===== src/rtl/alu_instr_builder.sv =====
// -----------------------------------------------------------------------------
// alu_instr_builder
//
// Producer end of the ALU instruction interface. Collects a header word and
// four 32-bit operand words from a command bus, assembles them into one
// instr_t {a, b, opcode}, and issues it to the alu block over valid/ready.
//
// Ports:
//   clk          rising-edge clock
//   rstN         asynchronous active-low reset
//   word_in      command word (word32_t)
//   word_valid   word_in is valid this cycle
//   word_ready   builder accepts a word this cycle (state decode only)
//   instruction  assembled {a, b, opcode}, held stable while instr_valid
//   instr_valid  instruction is valid
//   instr_ready  alu accepts the instruction
//   div_zero     opcode==DIV and b==0, meaningful while instr_valid
//   hdr_err      one-cycle pulse when a header without SYNC_BYTE is dropped
//   instr_count  instructions issued (wraps)
//   err_count    bad headers dropped (wraps)
//
// Word order after the header: a[31:0], a[63:32], b[31:0], b[63:32].
// Header: [31:24] must equal SYNC_BYTE, [1:0] is the opcode, [23:2] ignored.
// -----------------------------------------------------------------------------

package base_types;
  typedef logic [31:0] word32_t;
  typedef logic [63:0] word64_t;
endpackage

package alu_types;
  import base_types::word32_t;
  import base_types::word64_t;
  // Users of alu_types see the base word types without importing base_types.
  export base_types::word32_t;
  export base_types::word64_t;

  typedef enum logic [1:0] {
    ADD  = 2'b00,
    SUB  = 2'b01,
    MULT = 2'b10,
    DIV  = 2'b11
  } opcodes_t;

  typedef struct packed {
    word64_t  a;
    word64_t  b;
    opcodes_t opcode;
  } instr_t;
endpackage

module alu_instr_builder
  import alu_types::*;
#(
  parameter logic [7:0] SYNC_BYTE = 8'hA5,
  parameter int         CNT_W     = 16
) (
  input  logic             clk,
  input  logic             rstN,
  input  word32_t          word_in,
  input  logic             word_valid,
  output logic             word_ready,
  output instr_t           instruction,
  output logic             instr_valid,
  input  logic             instr_ready,
  output logic             div_zero,
  output logic             hdr_err,
  output logic [CNT_W-1:0] instr_count,
  output logic [CNT_W-1:0] err_count
);

  typedef enum logic [2:0] {
    HDR,
    A_LO,
    A_HI,
    B_LO,
    B_HI,
    ISSUE
  } state_t;

  state_t state_q, state_d;

  // Held low through reset and for the first cycle after release, so the
  // builder never advertises readiness while reset is asserted.
  logic   ready_en_q;

  instr_t instr_q;
  logic   div_zero_q;
  logic   hdr_err_q;

  logic   word_take;
  logic   instr_take;
  logic   hdr_ok;

  assign word_take  = word_valid && word_ready;
  assign instr_take = instr_valid && instr_ready;
  assign hdr_ok     = (word_in[31:24] == SYNC_BYTE);

  // State register.
  // NOTE: sequential state uses non-blocking (<=) so every flop samples the
  // pre-edge values regardless of process ordering.
  always_ff @(posedge clk or negedge rstN) begin
    if (!rstN) begin
      state_q <= HDR;
    end else begin
      state_q <= state_d;
    end
  end

  // Next-state logic.
  // NOTE: every combinational output gets a default first so no path leaves
  // it unassigned, which would infer a latch.
  always_comb begin
    state_d = state_q;
    unique case (state_q)
      HDR:     if (word_take && hdr_ok) state_d = A_LO;
      A_LO:    if (word_take)           state_d = A_HI;
      A_HI:    if (word_take)           state_d = B_LO;
      B_LO:    if (word_take)           state_d = B_HI;
      B_HI:    if (word_take)           state_d = ISSUE;
      ISSUE:   if (instr_take)          state_d = HDR;
      default:                          state_d = HDR;
    endcase
  end

  // Output decode: purely from registered state, no path from word_valid or
  // instr_ready into word_ready.
  always_comb begin
    word_ready  = 1'b0;
    instr_valid = 1'b0;
    if (state_q == ISSUE) begin
      instr_valid = 1'b1;
    end else begin
      word_ready  = ready_en_q;
    end
  end

  // Datapath: operand capture, flags and counters.
  always_ff @(posedge clk or negedge rstN) begin
    if (!rstN) begin
      ready_en_q     <= 1'b0;
      instr_q.a      <= '0;
      instr_q.b      <= '0;
      instr_q.opcode <= ADD;
      div_zero_q     <= 1'b0;
      hdr_err_q      <= 1'b0;
      instr_count    <= '0;
      err_count      <= '0;
    end else begin
      ready_en_q <= 1'b1;
      // Assigned every cycle, so a dropped header yields exactly one pulse.
      hdr_err_q  <= word_take && (state_q == HDR) && !hdr_ok;

      if (word_take) begin
        unique case (state_q)
          HDR: begin
            if (hdr_ok) instr_q.opcode <= opcodes_t'(word_in[1:0]);
            else        err_count      <= err_count + CNT_W'(1);
          end
          A_LO: instr_q.a[31:0]  <= word_in;
          A_HI: instr_q.a[63:32] <= word_in;
          B_LO: instr_q.b[31:0]  <= word_in;
          B_HI: begin
            instr_q.b[63:32] <= word_in;
            // Evaluated on the full 64-bit b: the low half is already held.
            div_zero_q <= (instr_q.opcode == DIV) && (word_in == '0) &&
                          (instr_q.b[31:0] == '0);
          end
          default: ;
        endcase
      end

      if (instr_take) begin
        div_zero_q  <= 1'b0;
        instr_count <= instr_count + CNT_W'(1);
      end
    end
  end

  assign instruction = instr_q;
  assign div_zero    = div_zero_q;
  assign hdr_err     = hdr_err_q;

endmodule


===== config.mk =====
export PLATFORM = asap7
export DESIGN_NAME = alu_instr_builder
export DESIGN_NICKNAME = d
export VERILOG_FILES = /design/src/rtl/alu_instr_builder.sv
export SDC_FILE = /design/constraint.sdc
export NUM_CORES = 1
export LEC_CHECK = 0
export CORE_MARGIN = 2
export CORE_UTILIZATION = 27
export CORNER = BC
export CTS_CLUSTER_DIAMETER = 25
export DETAILED_ROUTE_END_ITERATION = 12
export DONT_BUFFER_PORTS = 1
export PLACE_DENSITY_LB_ADDON = 0.25
export SLEW_MARGIN = 20
export SYNTH_ARGS = -nofsm -noshare
export SYNTH_HDL_FRONTEND = slang
export SYNTH_SLANG_ARGS = --single-unit

===== constraint.sdc =====
# times in ps, capacitances in fF
create_clock -name clk -period 240 [get_ports clk]
set_clock_uncertainty 15 [all_clocks]
set_input_delay 36 -clock clk [delete_from_list [all_inputs] [get_ports clk]]
set_output_delay 36 -clock clk [all_outputs]
set_load 0.5 [all_outputs]

==> out/qor.yml <==
setup_path:
  arrival_ps: 263
  cp_max_fo: 26
  cp-start-kind: "flop"
  crit_type: "flop to flop"
  crit_path_end_kind: "flop"
  cp.required_ps: 275
  rr_startpoint: "state_q[0]"
  crit_start: "state_q[0]"
  cpPeakStageDelay_ps: 48
  slowest_stage: "DFFASRHQNx1"
  cp_top_family: "simple AND/OR/NAND/NOR gates"
  crit_buf_inv: 3
  path_common_cell: "AND3x2"
  crit_chain: "INVx1 -> AND3x2 -> AND3x2 -> BUFx6f -> AO21x1 -> BUFx2"
clock_network:
  cts_buffers: 17
  cts_sinks: 168
  tritoncts: "built"
  max-clock-path-buffers: 2
  path_clk_slew_ps: 13
  clkLatencyLatePin_ps: 66
  postCtsSetupBuffers: 0
  root_buffer: "BUFx4"
  ctsHtreeMaxLevel: 4
timing:
  finalSetupViolCount: 0
  fmax_ghz: 4.38
  timing_worst_slew_pin_value_ps: 234
  rsz0062_at_grt: "false"
  finalCritPeriodShare_pct: 95.1
  maxSlewViolCount: 0
  finalCriticalPeriod_ps: 228
  setup_tns_ps: 0
  whs_ps: 3.25
  slew_headroom_pct: 26.8
  fin_ws_ps: 11.7
  hold_violations: 0
floorplan:
  io-pin-count: 202
  die_x_um: 24.2
  die_area_sq_um: 586
  die_h_um: 24.2
  core_sq_um: 402
  start_util_pct: 27.4
  num_rows: 74
pwr:
  total_power_mw: 2.90
  peakVddDrop_mv: 6.30
  p_per_area_nw_per_um2: 20700
  p_leak_nw: 75.0
place:
  io_buffers: 0
  dp_slack_ps: 18.9
  globalplace.congestion: 0.543
  place_inst: 1058
  dp_hpwl_um: 2210
logic_synthesis:
  synth_adder_area_share_pct: 0
  avgSynthCellArea_sq_um: 0.147
  synth_comb_area_leader: "simple AND/OR/NAND/NOR gates"
  postSynth.asyncResetShare_pct: 100
  synth-simple-area-share_pct: 17.6
  synth_cells: 751
  ys_seq_area_share_pct: 57.8
  synth_area_sq_um: 110
  yosys_warnings: 1
  synth-xor-area-share_pct: 4.38
  synthDistinctLibCells: 26
  synth_compound_area_share_pct: 11.3
  ys_seq_elements: 168
  ys.flop_type: "DFFASRHQNx1"
grt:
  grt_pass1_vias: 7137
  grt_pass1_wl_um: 4780
  grt-ovfl-total: 0
  grt_util_m3_pct: 12.7
  grtUsageTotal_pct: 6.83
  gr-max-usage-layer: "M2"
  use_m2_pct: 14.7
  grt_max_degree: 163
  grtUsagem4_pct: 4.29
finish:
  nFillCells: 1980
  fin_cells: 1258
  drive_above_1_share_pct: 30.4
  diodes: 0
  multiInputGateArea_sq_um: 36.9
  area_growth_pct: 27.4
  nNetsFinal: 1134
  seq_area_sq_um: 63.7
hold_path:
  hold_path.class: "input pin to flop"
  min_from: "word_in[6]"
route:
  ant_nets: 0
  wire_per_inst_um: 2.64
  first_iter_violations: 213
  wirelength_um: 3330
  drc: 0
  drt_first_pass_iters: 4
  vias: 7957
  avgViaCountPerCell: 6.33
status:
  outcome: "finished clean"
flow_run:
  drv_cap: 0
-- cells in the mapped netlist (5+ instances only) --
cell / count / area share (%)
BUFx2: 28 / 1.9
AO21x1: 129 / 10
XNOR2x2: 29 / 4.2
INVx1: 171 / 6.8
OR3x1: 15 / 1.2
OR5x1: 12 / 1.3
AND2x2: 67 / 5.3
DFFASRHQNx1: 168 / 58
AND5x1: 5 / 0.53
NAND2x1: 8 / 0.63
OA21x2: 5 / 0.46
AND4x1: 5 / 0.46
OAI21x1: 5 / 0.53
OR4x1: 15 / 1.4
NOR2x1: 70 / 5.6
-- tightest hold or removal path, cell delays in order --
cell and delay, ps:
BUFx2 10, BUFx2 14, BUFx2 17, AO21x1 16
-- cell families (layout without fill, tap and decap cells) --
| logic type | after synthesis | count (layout) |
|---|---|---|
| simple gates | 210 | 210 |
| buf+inv | 202 | 393 |
| compound gates | 140 | 140 |
| flops | 168 | 168 |
| other cells | 1 | 169 |
| xor+xnor | 30 | 30 |
-- routing by layer --
layer	vias to the layer above	routed length [um]
M1	2841	-
M2	4479	1270
M3	516	1480
M4	119	443
M5	2	130
M6	0	0
M7	-	0
-- layout make-up --
| class | count | share of cell area, % |
|---|---|---|
| Inverter | 172 | 5.38 |
| Tap cell | 148 | 3.07 |
| Clock inverter | 8 | 0.665 |
| Timing Repair Buffer | 190 | 10.8 |
| Multi-Input combinational cell | 380 | 26.3 |
| Sequential cell | 168 | 45.4 |
| Clock buffer | 23 | 3.16 |
| Tie cell | 169 | 5.26 |
-- power by group --
part           internal (mW)  switching, mW  total, mW
clock network          0.532          0.431      0.963
registers               1.13          0.110       1.24
logic                  0.355          0.341      0.695
-- flip-flops by register name (all words and copies together) (netlist names) --
signal,flops
div_zero,1
err_count,16
hdr_err,1
instr_count,16
instruction,130
ready_en_q,1
state_q,3
-- worst paths after layout --
check                           cells past startpoint         endpoint  slack [ps]
worst max-delay path                                6  instruction[76]          12
worst min-delay path                                4  instruction[72]           3
worst max register to register                      6  instruction[76]          12
worst min register to register                      2  instr_count[15]          29
max in group asynchronous                           8  instruction[67]          60
min in group asynchronous                           6  instruction[58]           8
-- cell usage in the layout (no fill, tap or decap), types with 2 or more instances in the layout --
cell type / count
AND2x2: 67
AND3x1: 2
AND3x2: 2
AND4x1: 5
AND5x1: 4
AO21x1: 129
BUFx10: 16
BUFx12: 2
BUFx16f: 2
BUFx2: 167
BUFx3: 13
BUFx6f: 7
BUFx8: 4
DFFASRHQNx1: 168
INVx1: 170
INVx2: 2
INVx3: 2
INVx4: 3
INVx5: 2
NAND2x1: 8
NOR2x1: 70
OA21x2: 5
OAI21x1: 5
OR2x2: 4
OR3x1: 15
OR3x4: 2
OR4x1: 15
OR4x2: 2
OR5x1: 12
TIEHIx1: 169
XNOR2x2: 29
-- per-stage QoR --
| stage | cell area [sq um] | utilization (%) |
|---|---|---|
| finish | 140 | 34.9 |
| global route | 140 | 34.9 |
| CTS | 139 | 34.6 |
| detailed placement | 122 | 30.3 |
| global placement | 122 | 30.3 |
| floorplan | 118 | - |
-- what timing repair did --
item                       4_1_cts  5_1_grt
setup endpoints to repair        0        5
hold buffers                   163        4
hold endpoints to repair       309       13
Power figures use the tool's default switching activity.
